===== src/rtl/reg_scoreboard_if.sv =====
// Scoreboard port bundle: issue set, writeback clear, decode-stage source queries and status.
interface reg_scoreboard_if #(
  parameter int ID_W = 4
);
  localparam int N = 1 << ID_W;

  logic            flush;
  logic            set_en;
  logic [ID_W-1:0] set_id;
  logic            clr_en;
  logic [ID_W-1:0] clr_id;
  logic            rs_vld;
  logic [ID_W-1:0] rs_id;
  logic            rt_vld;
  logic [ID_W-1:0] rt_id;
  logic            rs_busy;
  logic            rt_busy;
  logic            stall;
  logic [N-1:0]    busy_vec;
  logic [ID_W:0]   busy_cnt;
  logic [N-1:0]    set_line;
  logic            err_clr_idle;

  modport master (
    output flush, set_en, set_id, clr_en, clr_id, rs_vld, rs_id, rt_vld, rt_id,
    input  rs_busy, rt_busy, stall, busy_vec, busy_cnt, set_line, err_clr_idle
  );

  modport slave (
    input  flush, set_en, set_id, clr_en, clr_id, rs_vld, rs_id, rt_vld, rt_id,
    output rs_busy, rt_busy, stall, busy_vec, busy_cnt, set_line, err_clr_idle
  );
endinterface


===== src/rtl/reg_scoreboard.sv =====
// Register-busy scoreboard; SCOREBOARD_BYPASS_EN lets a same-cycle writeback read not-busy.
// Latency: set/clear visible 1 cycle later; rs/rt busy and stall are combinational.
// Backpressure: none, every enable is accepted in its cycle; stall is the only throttle.
module reg_scoreboard #(
  parameter int ID_W     = 4,
  parameter int ZERO_REG = 1
) (
  input  logic            clk,
  input  logic            rst,
  reg_scoreboard_if.slave sb
);
  localparam int N = 1 << ID_W;

  logic [N-1:0]  set_dec;
  logic [N-1:0]  clr_dec;
  logic [N-1:0]  busy_next;
  logic [N-1:0]  busy_q;
  logic [N-1:0]  set_line_q;
  logic [ID_W:0] busy_cnt_q;
  logic          err_q;
  logic          err_next;
  logic          rs_busy_w;
  logic          rt_busy_w;

  function automatic logic [ID_W:0] popcnt(input logic [N-1:0] v);
    logic [ID_W:0] c;
    c = '0;
    for (int i = 0; i < N; i++) c = c + {{ID_W{1'b0}}, v[i]};
    return c;
  endfunction

  always_comb begin
    set_dec = '0;
    clr_dec = '0;
    if (sb.set_en) set_dec[sb.set_id] = 1'b1;
    if (sb.clr_en) clr_dec[sb.clr_id] = 1'b1;
    if (ZERO_REG != 0) begin
      set_dec[0] = 1'b0;
      clr_dec[0] = 1'b0;
    end
    busy_next = sb.flush ? '0 : ((busy_q & ~clr_dec) | set_dec);
  end

  // A set landing on the same id as the clear means a new producer, not a stray release.
  always_comb begin
    err_next = sb.clr_en & ~sb.flush & ~busy_q[sb.clr_id];
    if ((ZERO_REG != 0) && (sb.clr_id == '0)) err_next = 1'b0;
    if (sb.set_en && (sb.set_id == sb.clr_id)) err_next = 1'b0;
  end

  always_ff @(posedge clk or posedge rst) begin
    if (rst) begin
      busy_q     <= '0;
      busy_cnt_q <= '0;
      set_line_q <= '0;
      err_q      <= 1'b0;
    end else begin
      busy_q     <= busy_next;
      busy_cnt_q <= popcnt(busy_next);
      set_line_q <= sb.flush ? '0 : set_dec;
      err_q      <= err_next;
    end
  end

  always_comb begin
`ifdef SCOREBOARD_BYPASS_EN
    rs_busy_w = busy_q[sb.rs_id] & ~clr_dec[sb.rs_id];
    rt_busy_w = busy_q[sb.rt_id] & ~clr_dec[sb.rt_id];
`else
    rs_busy_w = busy_q[sb.rs_id];
    rt_busy_w = busy_q[sb.rt_id];
`endif
    if ((ZERO_REG != 0) && (sb.rs_id == '0)) rs_busy_w = 1'b0;
    if ((ZERO_REG != 0) && (sb.rt_id == '0)) rt_busy_w = 1'b0;
  end

  assign sb.rs_busy      = rs_busy_w;
  assign sb.rt_busy      = rt_busy_w;
  assign sb.stall        = (sb.rs_vld & rs_busy_w) | (sb.rt_vld & rt_busy_w);
  assign sb.busy_vec     = busy_q;
  assign sb.busy_cnt     = busy_cnt_q;
  assign sb.set_line     = set_line_q;
  assign sb.err_clr_idle = err_q;
endmodule


===== src/flat_wrapper.sv =====
// flat-port wrapper written by rule: the top's interface ports become plain ports
module reg_scoreboard_flat 
#(
  parameter int ID_W     = 4,
  parameter int ZERO_REG = 1
)
  (clk, rst, sb_flush, sb_set_en, sb_set_id, sb_clr_en, sb_clr_id, sb_rs_vld, sb_rs_id, sb_rt_vld, sb_rt_id, sb_rs_busy, sb_rt_busy, sb_stall, sb_busy_vec, sb_busy_cnt, sb_set_line, sb_err_clr_idle);
  reg_scoreboard_if #(.ID_W(ID_W)) sb_i ();
  input  logic clk;
  input  logic rst;
  input wire logic [$bits(sb_i.flush)-1:0] sb_flush;
  input wire logic [$bits(sb_i.set_en)-1:0] sb_set_en;
  input wire logic [$bits(sb_i.set_id)-1:0] sb_set_id;
  input wire logic [$bits(sb_i.clr_en)-1:0] sb_clr_en;
  input wire logic [$bits(sb_i.clr_id)-1:0] sb_clr_id;
  input wire logic [$bits(sb_i.rs_vld)-1:0] sb_rs_vld;
  input wire logic [$bits(sb_i.rs_id)-1:0] sb_rs_id;
  input wire logic [$bits(sb_i.rt_vld)-1:0] sb_rt_vld;
  input wire logic [$bits(sb_i.rt_id)-1:0] sb_rt_id;
  output wire logic [$bits(sb_i.rs_busy)-1:0] sb_rs_busy;
  output wire logic [$bits(sb_i.rt_busy)-1:0] sb_rt_busy;
  output wire logic [$bits(sb_i.stall)-1:0] sb_stall;
  output wire logic [$bits(sb_i.busy_vec)-1:0] sb_busy_vec;
  output wire logic [$bits(sb_i.busy_cnt)-1:0] sb_busy_cnt;
  output wire logic [$bits(sb_i.set_line)-1:0] sb_set_line;
  output wire logic [$bits(sb_i.err_clr_idle)-1:0] sb_err_clr_idle;
  assign sb_i.flush = sb_flush;
  assign sb_i.set_en = sb_set_en;
  assign sb_i.set_id = sb_set_id;
  assign sb_i.clr_en = sb_clr_en;
  assign sb_i.clr_id = sb_clr_id;
  assign sb_i.rs_vld = sb_rs_vld;
  assign sb_i.rs_id = sb_rs_id;
  assign sb_i.rt_vld = sb_rt_vld;
  assign sb_i.rt_id = sb_rt_id;
  assign sb_rs_busy = sb_i.rs_busy;
  assign sb_rt_busy = sb_i.rt_busy;
  assign sb_stall = sb_i.stall;
  assign sb_busy_vec = sb_i.busy_vec;
  assign sb_busy_cnt = sb_i.busy_cnt;
  assign sb_set_line = sb_i.set_line;
  assign sb_err_clr_idle = sb_i.err_clr_idle;
  reg_scoreboard #(.ID_W(ID_W), .ZERO_REG(ZERO_REG)) u_core (.clk(clk), .rst(rst), .sb(sb_i));
endmodule

===== config.mk =====
export PLATFORM = asap7
export DESIGN_NAME = reg_scoreboard_flat
export DESIGN_NICKNAME = d
export VERILOG_FILES = /design/src/rtl/reg_scoreboard_if.sv /design/src/rtl/reg_scoreboard.sv /design/src/flat_wrapper.sv
export SDC_FILE = /design/constraint.sdc
export NUM_CORES = 1
export LEC_CHECK = 0
export ABC_AREA = 1
export BUFFER_PORTS_ARGS = -buffer_cell BUFx2_ASAP7_75t_R
export CORE_UTILIZATION = 52
export CORNER = WC
export CTS_BUF_LIST = BUFx8_ASAP7_75t_R
export DETAILED_ROUTE_END_ITERATION = 8
export PLACE_DENSITY = 0.82
export SLEW_MARGIN = 20
export SYNTH_ARGS = -nofsm -noshare
export SYNTH_HDL_FRONTEND = slang
export SYNTH_SLANG_ARGS = --single-unit

===== constraint.sdc =====
# times in ps, capacitances in fF
create_clock -name clk -period 920 [get_ports clk]
set_input_delay 92 -clock clk [delete_from_list [all_inputs] [get_ports clk]]
set_output_delay 92 -clock clk [all_outputs]
set_load 0.5 [all_outputs]

==> results.py, run 1 <==
metrics = {
    "outcome": {
        "status": "finished clean",
    },
    "floorplan": {
        "core_area_um2": 72.3,
        "die_x_um": 10.7,
        "dieArea_um2": 114,
        "die_h_um": 10.7,
        "initial_core_util": 0.542,
        "rows": 31,
        "io_pins": 64,
    },
    "global_routing": {
        "track_usage": 0.0920,
        "grt_pass1_vias": 2900,
        "grt_pass1_wl_um": 1330,
        "grt_max_degree": 38,
        "gr-total-overflow": 0,
    },
    "sta": {
        "slew_viol_final": 0,
        "finalHoldViolCount": 0,
        "skew_ps": 3.34,
        "timing.final.crit_share": 0.950,
        "tightestPinTransition_ps": 131,
        "max_freq_ghz": 1.14,
        "setup_slack_ps": 46.4,
        "rsz0062_at_grt": "yes",
        "min_period_ps": 874,
        "relSlewSlack": 0.589,
        "tns_ps": 0,
        "setup_viol": 0,
        "fin_hold_ws_ps": 30.5,
    },
    "worst_setup_path": {
        "cp_cell_sequence": "BUFx2 -> INVx3 -> NAND3x1 -> OR3x1 -> AO32x1 -> FAx1 -> INVx1 -> FAx1 -> INVx1 -> FAx1 -> INVx1 -> FAx1 -> INVx1 -> FAx1 -> INVx1 -> FAx1 -> INVx1",
        "endpoint_kind": "flop",
        "path_max_fanout": 4,
        "critical_path_required_ps": 959,
        "crit_type": "in2reg",
        "cpMaxStageDelayCell": "FAx1",
        "max_stage_delay_ps": 99,
        "startpoint_type": "primary input",
        "arrival_ps": 912,
        "rr_worst_depth": 15,
    },
    "clocking": {
        "ctsHoldBuffers": 0,
        "cts_buffers": 5,
        "cts_resized": 0,
        "clock_latency_ps": 68,
        "cts_tree": "done",
        "clkSinkCount": 37,
        "clock_path_buffers": 2,
        "ctsHtreeMaxLevel": 2,
        "cts_root_buf": "BUFx8",
        "cts.clk_slew.worst_paths_ps": 24,
    },
    "logic_synthesis": {
        "ys_warn_count": 1,
        "ys_ff_latch": 37,
        "async_flop_share": 1.00,
        "synth-simple-area-share": 0.207,
        "synth_area_um2": 39.2,
        "synth_compound_gate_area_share": 0.199,
        "synthXorXnorAreaFrac": 0.0335,
        "yosysUniqueCellTypes": 38,
        "synth-seq-area-share": 0.358,
        "syn_inst": 313,
        "synth_fa_ha_area_frac": 0.0554,
        "synth_comb_area_leader": "simple AND/OR/NAND/NOR gates",
        "synth_area_per_cell_um2": 0.125,
        "synth_ff_type": "DFFASRHQNx1",
    },
    "drt": {
        "drt-pass1-iter-count": 4,
        "drt-vias-per-instance": 6.00,
        "wl_um": 825,
        "drc_errors": 0,
        "wire_per_inst_um": 1.62,
        "ant_nets": 0,
        "drt-m2-wl_um": 252,
        "vias": 3046,
        "route.m4.wl_um": 116,
        "wl_m3_um": 419,
        "drtIter0Drc": 95,
    },
    "pwr": {
        "switchingPower_w": 0.0000255,
        "p_leak_nw": 570,
        "swShare": 0.347,
        "p_total_w": 0.0000736,
        "seqPwrFrac": 0.314,
        "p_clk_frac": 0.405,
        "comb_power_share": 0.281,
        "peakVddDrop_mv": 0.624,
        "p_int_w": 0.0000475,
        "p_per_area_nw_per_um2": 1460,
    },
    "place": {
        "hpwl_um": 695,
        "place_inst": 498,
        "port-buffer-count": 62,
        "pre_cts_slack_ps": -34.0,
        "routabilityCongestion": 0.574,
    },
    "layout": {
        "diodes": 0,
        "nFillCells": 383,
        "finalNonFillerCells": 508,
        "syn_to_final_growth_pct": 28.2,
        "layout_commonest_cell": "BUFx2",
        "final_cell_mix": "BUFx2 (105), INVx1 (76), DFFASRHQNx1 (37), TIEHIx1 (37), AO21x1 (23)",
        "nNetsFinal": 478,
        "drive_gt1_frac": 0.399,
    },
    "run": {
        "cap_viol_max_count": 0,
    },
    "worst_hold_path": {
        "hp-class": "in2async",
    },
}
[final cells by class]
class	count	area (um2)	area share
clock buffers	5	0.875	0.0174
clock inverters	3	0.262	0.00522
inverters	85	3.95	0.0786
multi-input cells	169	19.4	0.386
flip-flops and latches	37	14.0	0.279
well taps	62	1.81	0.0360
tie cells	38	1.66	0.0331
repair buffers	109	8.30	0.165
[registers in the layout (all words and copies together) (netlist names)]
register / flops
u_core.sb.set_line: 15
u_core.sb.busy_vec: 16
u_core.sb.busy_cnt: 5
u_core.sb.err_clr_idle: 1
[worst paths after layout]
kind / slack (ps) / to / startpoint
max in group asynchronous: 777 / u_core.sb.err_clr_idle / rst
worst max register to register: 54 / u_core.sb.busy_cnt[1] / u_core.sb.busy_vec[2]
worst max-delay path: 46 / u_core.sb.busy_cnt[1] / sb_clr_id[0]
worst min-delay path: 31 / u_core.sb.set_line[5] / rst
worst min register to register: 93 / u_core.sb.busy_vec[0] / u_core.sb.busy_vec[0]
min in group clk: 87 / u_core.sb.busy_vec[0] / sb_flush
[kinds of logic (layout without fill, tap and decap cells)]
logic type / after synthesis / count (layout)
and+or+nand+nor: 77 / 77
other: 2 / 38
buffers and inverters: 105 / 202
DFF: 37 / 37
adders and majority gates: 11 / 11
AOI/OAI and AO/OA: 73 / 73
xor gates and xnor gates: 8 / 8
[worst max-delay path: cells and delay by family]
| family | cells | cell delay (ps) |
|---|---|---|
| buffers and inverters | 8 | 229 |
| AO/OA/AOI/OAI | 1 | 57 |
| adder cells (fa/ha/maj) | 6 | 457 |
| AND/OR/NAND/NOR | 2 | 74 |
[routing by layer]
layer / vias to the layer above / global-route usage / part of all wire
M1: 1173 / - / -
M2: 1600 / 0.196 / 0.31
M3: 233 / 0.197 / 0.51
M4: 40 / 0.0263 / 0.14
M5: 0 / 0.0281 / 0.046
M6: 0 / 0 / 0
M7: - / 0 / 0
[synthesized netlist by cell type (2+ instances only)]
master | n | area, um2
AND2x2 | 15 | 1.31
AND3x1 | 3 | 0.262
AO21x1 | 23 | 2.01
AO22x1 | 4 | 0.525
AO32x1 | 12 | 1.40
AOI21x1 | 6 | 0.700
AOI22x1 | 3 | 0.437
BUFx2 | 17 | 1.24
DFFASRHQNx1 | 37 | 14.0
FAx1 | 10 | 2.04
INVx1 | 77 | 3.37
INVx2 | 6 | 0.350
NAND2x1 | 12 | 1.05
NAND2x2 | 5 | 0.729
NAND3x1 | 2 | 0.321
NOR2x1 | 8 | 0.700
NOR2x2 | 5 | 0.729
NOR3x1 | 4 | 0.642
OA21x2 | 16 | 1.63
OAI21x1 | 8 | 0.933
OR3x1 | 18 | 1.57
XNOR2x2 | 4 | 0.642
XOR2x1 | 2 | 0.350
XOR2x2 | 2 | 0.321
[power by group through the flow]
stage	sequential (W)	clock, W	combinational (W)
3_5_place_dp	0.0000237	0	0.0000202
3_3_place_gp	0.0000236	0	0.0000200
4_1_cts	0.0000231	0.0000300	0.0000202
2_1_floorplan	0.0000236	0	0.0000140
5_1_grt	0.0000232	0.0000311	0.0000218
6_report	0.0000231	0.0000298	0.0000207
[stage by stage]
stage,utilization,instance area (um2)
final,0.695,50.3
after CTS,0.690,49.9
after global placement,0.674,48.7
after global routing,0.695,50.3
after detailed placement,0.674,48.7
after floorplan,-,40.8
[timing repair]
item,in CTS,in global routing
setup buffers,0,0
hold endpoints to repair,0,0
setup endpoints to repair,0,1
No activity file was read; power rests on OpenSTA's default activity.
==> run 2, diff against run 1 <==
--- a/config.mk
+++ b/config.mk
@@ -5,7 +5,6 @@
 export SDC_FILE = /design/constraint.sdc
 export NUM_CORES = 1
 export LEC_CHECK = 0
-export ABC_AREA = 1
 export BUFFER_PORTS_ARGS = -buffer_cell BUFx2_ASAP7_75t_R
 export CORE_UTILIZATION = 52
 export CORNER = WC
==> run 2 against run 1 <==
The run now ends with negative setup slack unresolved. Core utilization rose by 0.45 points. Combinational power barely moved. Fmax decreased by 8.6%. Register-to-register slack lost 72 ps. Critical endpoint is now u_core.sb.busy_cnt[2]. Largest cell class unchanged.
==> results.py, run 2 <==
metrics = {
    "outcome": {
        "status": "finished, violations left",
        "violations": "negative setup slack",
    },
    "logic_synthesis": {
        "synth_ff_type": "DFFASRHQNx1",
        "syn_inst": 312,
        "synth_area_um2": 38.4,
        "synth_area_per_cell_um2": 0.123,
        "async_flop_share": 1.00,
        "yosysMostFrequentCell": "INVx1",
        "yosysTopAreaCellShare": 0.365,
        "ys_warn_count": 1,
        "ys_ff_latch": 37,
        "synthTopCellsByArea": "DFFASRHQNx1 (37%), INVx1 (9.1%), OA211x2 (7.9%)",
        "post-synth-top-area-cell": "DFFASRHQNx1",
        "yosysUniqueCellTypes": 31,
        "ys_top_cells_by_count": "INVx1 (80), DFFASRHQNx1 (37), NAND2x1 (28)",
        "synth-seq-area-share": 0.365,
    },
    "sta": {
        "tns_ps": -68.1,
        "min_period_ps": 956,
        "setup_slack_ps": -35.6,
        "max_freq_ghz": 1.05,
        "tightestPinTransition_ps": 177,
        "relSlewSlack": 0.447,
        "rsz0062_at_grt": "yes",
        "setup_viol": 2,
        "timing.final.crit_share": 1.04,
        "slew_viol_final": 0,
        "skew_ps": 3.00,
        "finalHoldViolCount": 0,
    },
    "pwr": {
        "p_per_area_nw_per_um2": 1510,
        "p_leak_nw": 576,
        "peakVddDrop_mv": 0.634,
    },
    "drt": {
        "drtIter0Drc": 152,
        "drt-vias-per-instance": 6.29,
        "wl_m3_um": 429,
        "vias": 3221,
        "drt-m2-wl_um": 276,
        "wire_per_inst_um": 1.66,
        "drt-pass1-iter-count": 4,
        "wl_um": 848,
        "route.m4.wl_um": 94,
        "ant_nets": 0,
        "drc_errors": 0,
    },
    "worst_setup_path": {
        "startpoint": "sb_set_id[3]",
        "endpoint_kind": "flop",
        "r2r_setup_slack_ps": -18,
        "crit_type": "in2reg",
        "critical_path_required_ps": 958,
        "rr_startpoint": "u_core.sb.busy_vec[1]",
        "path_max_fanout": 2,
        "startpoint_type": "primary input",
        "rr_endpoint": "u_core.sb.busy_cnt[2]",
        "crit_path_end": "u_core.sb.busy_cnt[2]",
        "arrival_ps": 994,
        "rr_worst_depth": 16,
    },
    "global_routing": {
        "track_usage": 0.0954,
        "gr-total-overflow": 0,
        "grt_pass1_vias": 2940,
        "grt_max_degree": 38,
        "grt_pass1_wl_um": 1370,
    },
    "floorplan": {
        "initial_core_util": 0.538,
        "die_h_um": 10.6,
        "dieArea_um2": 112,
        "core_area_um2": 71.4,
        "io_pins": 64,
        "die_x_um": 10.6,
        "rows": 31,
    },
    "place": {
        "placedInstanceArea_um2": 48.4,
        "port-buffer-count": 62,
        "routabilityCongestion": 0.589,
        "hpwl_um": 705,
        "pre_cts_slack_ps": -117,
    },
    "layout": {
        "final_cell_mix": "BUFx2 (110), INVx1 (78), DFFASRHQNx1 (37), TIEHIx1 (37), NAND2x1 (28)",
        "final_area_um2": 50.0,
        "final_core_util": 0.700,
        "layout_commonest_cell": "BUFx2",
        "nNetsFinal": 482,
        "drive_gt1_frac": 0.420,
        "syn_to_final_growth_pct": 30.1,
        "diodes": 0,
        "largest_reg_flops": 16,
    },
    "clocking": {
        "cts_buffers": 5,
        "clkSinkCount": 37,
        "ctsHoldBuffers": 0,
        "cts_tree": "done",
        "cts.clk_slew.worst_paths_ps": 23,
        "clock_path_buffers": 2,
        "ctsHtreeMaxLevel": 2,
        "cts_root_buf": "BUFx8",
        "clock_latency_ps": 68,
    },
    "run": {
        "cap_viol_max_count": 0,
    },
    "worst_hold_path": {
        "hp-class": "in2async",
    },
}
[run 2: changes by cell type after synthesis, sizes merged, moves of 9 or more]
| cell | before | now |
|---|---|---|
| OA211 | 0 | 26 |
| AO21 | 23 | 0 |
| AND3 | 5 | 26 |
| OA21 | 16 | 1 |
| NAND2 | 17 | 28 |
| NOR2 | 13 | 4 |
[run 2: metal layers]
| layer | part of all wire | vias to the layer above | track usage |
|---|---|---|---|
| M2 | 0.33 | 1706 | 0.206 |
| M1 | - | 1218 | - |
| M3 | 0.51 | 242 | 0.199 |
| M6 | 0 | 0 | 0 |
| M5 | 0.057 | 0 | 0.0378 |
| M7 | 0 | - | 0 |
| M4 | 0.11 | 55 | 0.0229 |
[run 2: per-stage QoR]
stage                     hold slack (ps)  cells  total power, W
after floorplan                       103    348       0.0000384
after global placement                102    504       0.0000437
after detailed placement              105    504       0.0000439
after CTS                            88.4    512       0.0000756
after global routing                 67.3    512       0.0000781
final                                62.6    512       0.0000755
[run 2: kinds of logic after synthesis]
kind of cell | share of synthesized area
flops | 0.365
compound gates | 0.148
other cells | 0.00228
fa+ha+maj | 0.0566
xor+xnor | 0.0418
simple gates | 0.237
buf+inv | 0.148
[run 2: power by group]
group	switching (W)	internal, W	total (W)
logic	0.0000105	0.00000973	0.0000207
clock network	0.0000134	0.0000181	0.0000315
registers	0.000000544	0.0000227	0.0000233
total	0.0000244	0.0000505	0.0000755
[run 2: worst max-delay path, stage by stage]
cell,delay (ps)
BUFx12f,19
OR3x1,48
OR4x1,68
NAND2x1,32
XNOR2x2,62
FAx1,85
FAx1,108
INVx1,29
FAx1,61
INVx1,30
FAx1,64
INVx1,27
FAx1,42
INVx1,30
FAx1,46
XNOR2x2,66
XNOR2x2,40
XNOR2x2,43
[run 2: worst min path at each step]
stage / start / end / slack (ps) / depth (start not counted)
6_report: rst / u_core.sb.busy_cnt[4] / 63 / 2
5_1_grt: rst / u_core.sb.busy_cnt[4] / 67 / 2
4_1_cts: rst / u_core.sb.busy_cnt[2] / 88 / 2
3_5_place_dp: u_core.sb.busy_vec[1] / u_core.sb.busy_vec[1] / 105 / 2
3_3_place_gp: u_core.sb.busy_vec[1] / u_core.sb.busy_vec[1] / 102 / 2
2_1_floorplan: u_core.sb.busy_vec[1] / u_core.sb.busy_vec[1] / 103 / 2
[run 2: timing repair]
item	in CTS	in global routing
endpoints found under the setup margin	2	2
setup buffers	0	0
pin swaps	3	2
gates resized for setup	11	0
[run 2: final cells by class]
type	count	area, um2
clock buffers	6	1.05
clock inverters	2	0.160
fillers	390	21.4
inverters	80	3.54
multi-input cells	169	18.6
flip-flops and latches	37	14.0
well taps	62	1.81
tie cells	38	1.66
repair buffers	118	9.13
==> run 3, diff against run 2 <==
--- a/config.mk
+++ b/config.mk
@@ -6,11 +6,11 @@
 export NUM_CORES = 1
 export LEC_CHECK = 0
 export BUFFER_PORTS_ARGS = -buffer_cell BUFx2_ASAP7_75t_R
-export CORE_UTILIZATION = 52
+export CORE_UTILIZATION = 50
 export CORNER = WC
-export CTS_BUF_LIST = BUFx8_ASAP7_75t_R
+export CTS_BUF_LIST = BUFx16f_ASAP7_75t_R
 export DETAILED_ROUTE_END_ITERATION = 8
-export PLACE_DENSITY = 0.82
+export PLACE_DENSITY = 0.8
 export SLEW_MARGIN = 20
 export SYNTH_ARGS = -nofsm -noshare
 export SYNTH_HDL_FRONTEND = slang
==> run 3 against run 2 <==
The flow still finishes with violations (negative setup slack). First-iteration DRC count decreased by 44%. Via count grew 0.75%. Non-clock buffer count rose by 7. Clock power increased by 43%. Register-to-register slack improved by 8 ps. Highest routed layer unchanged.
==> results.py, run 3 (same netlist as run 2, synthesis figures left out) <==
metrics = {
    "worst_setup_path": {
        "path_max_fanout": 2,
        "rr_worst_depth": 16,
        "startpoint_type": "primary input",
        "critical_path_required_ps": 941,
        "rr_endpoint": "u_core.sb.busy_cnt[2]",
        "rr_startpoint": "u_core.sb.busy_vec[1]",
        "r2r_setup_slack_ps": -10,
        "crit_type": "in2reg",
        "arrival_ps": 987,
        "endpoint_kind": "flop",
    },
    "floorplan": {
        "rows": 32,
        "dieArea_um2": 116,
        "die_h_um": 10.8,
        "initial_core_util": 0.511,
        "core_area_um2": 75.1,
        "io_pins": 64,
        "die_x_um": 10.8,
    },
    "clocking": {
        "clock_path_buffers": 2,
        "clkSinkCount": 37,
        "cts_tree": "done",
        "cts_buffers": 5,
        "cts.clk_slew.worst_paths_ps": 14,
        "ctsHtreeMaxLevel": 2,
        "clock_latency_ps": 55,
        "ctsHoldBuffers": 0,
        "cts_root_buf": "BUFx16f",
    },
    "drt": {
        "wire_per_inst_um": 1.72,
        "ant_nets": 0,
        "drtIter0Drc": 85,
        "drt-pass1-iter-count": 3,
        "drt-vias-per-instance": 6.23,
        "vias": 3245,
        "drc_errors": 0,
        "wl_um": 895,
    },
    "pwr": {
        "p_leak_nw": 608,
        "peakVddDrop_mv": 0.891,
        "p_per_area_nw_per_um2": 1750,
    },
    "worst_hold_path": {
        "hp-class": "in2async",
    },
    "global_routing": {
        "track_usage": 0.0977,
        "grt_pass1_vias": 3106,
        "grt_max_degree": 38,
        "gr-total-overflow": 0,
        "grt_pass1_wl_um": 1430,
    },
    "layout": {
        "largest_reg_flops": 16,
        "nNetsFinal": 489,
        "drive_gt1_frac": 0.429,
        "syn_to_final_growth_pct": 33.9,
        "nFillCells": 380,
        "layout_commonest_cell": "BUFx2",
        "diodes": 0,
        "final_cell_mix": "BUFx2 (116), INVx1 (78), DFFASRHQNx1 (37), TIEHIx1 (37), NAND2x1 (28)",
    },
    "place": {
        "pre_cts_slack_ps": -123,
        "hpwl_um": 726,
        "routabilityCongestion": 0.618,
        "port-buffer-count": 62,
    },
    "sta": {
        "max_freq_ghz": 1.04,
        "skew_ps": 2.42,
        "slew_viol_final": 0,
        "setup_slack_ps": -45.7,
        "setup_viol": 2,
        "timing.final.crit_share": 1.05,
        "tns_ps": -88.1,
        "rsz0062_at_grt": "yes",
        "finalHoldViolCount": 0,
        "min_period_ps": 966,
        "relSlewSlack": 0.613,
        "tightestPinTransition_ps": 124,
    },
    "outcome": {
        "status": "finished, violations left",
        "violations": "negative setup slack",
    },
    "run": {
        "cap_viol_max_count": 0,
    },
}
-- run 3: changes by cell type in the layout (fill, tap and decap cells not counted), sizes merged --
cell / before / now
BUF: 124 / 130
INV: 82 / 83
-- run 3: worst max-delay path by stage --
stage / depth (start not counted) / end / slack [ps] / from
finish: 18 / u_core.sb.busy_cnt[2] / -46 / sb_set_id[3]
global route: 18 / u_core.sb.busy_cnt[2] / -84 / sb_set_id[3]
CTS: 18 / u_core.sb.busy_cnt[2] / -55 / sb_set_id[3]
detailed placement: 19 / u_core.sb.busy_cnt[2] / -123 / sb_flush
global placement: 18 / u_core.sb.busy_cnt[2] / -102 / sb_set_id[3]
floorplan: 18 / u_core.sb.busy_cnt[2] / -107 / sb_set_id[3]
-- run 3: report_power, final --
part / switching [W] / leakage [nW] / internal [W]
Sequential: 0.000000578 / 68.0 / 0.0000228
Clock: 0.0000151 / 37.5 / 0.0000300
Combinational: 0.0000107 / 503 / 0.0000102
Total: 0.0000263 / 608 / 0.0000630
-- run 3: critical path, stage by stage --
cell     delay [ps]
BUFx12f          19
OR3x1            48
OR4x1            68
NAND2x1          30
XNOR2x2          60
FAx1             83
FAx1            107
INVx1            29
FAx1             61
INVx1            29
FAx1             63
INVx1            26
FAx1             42
INVx1            31
FAx1             46
XNOR2x2          66
XNOR2x2          41
XNOR2x2          43
-- run 3: layer usage --
layer	global-route usage	vias up	wire (um)
M3	0.217	245	479
M4	0.0237	56	104
M2	0.193	1712	263
M6	0	0	0
M1	-	1232	-
M5	0.0406	0	48
M7	0	-	0
-- run 3: stage by stage --
stage	hold WS (ps)	cells	utilization	area [um2]	total power (W)
2_1_floorplan	103	348	-	40.3	0.0000384
3_3_place_gp	102	507	0.646	48.5	0.0000438
3_5_place_dp	104	507	0.646	48.5	0.0000440
4_1_cts	104	518	0.677	50.9	0.0000895
5_1_grt	54.3	521	0.684	51.4	0.0000925
6_report	53.2	521	0.684	51.4	0.0000899
-- run 3: cell type report --
class,instances,area (um2),area share
Tie cell,38,1.66,0.0323
Clock inverter,3,0.175,0.00340
Clock buffer,5,1.60,0.0312
Timing Repair Buffer,125,9.94,0.193
Inverter,80,3.54,0.0689
Sequential cell,37,14.0,0.273
Tap cell,64,1.87,0.0363
Multi-Input combinational cell,169,18.6,0.362
-- run 3: repair_timing --
action / CTS / global route
resized for setup: 12 / 1
setup buffers: 3 / 1
pin swaps: 5 / 4
setup endpoints to repair: 2 / 2
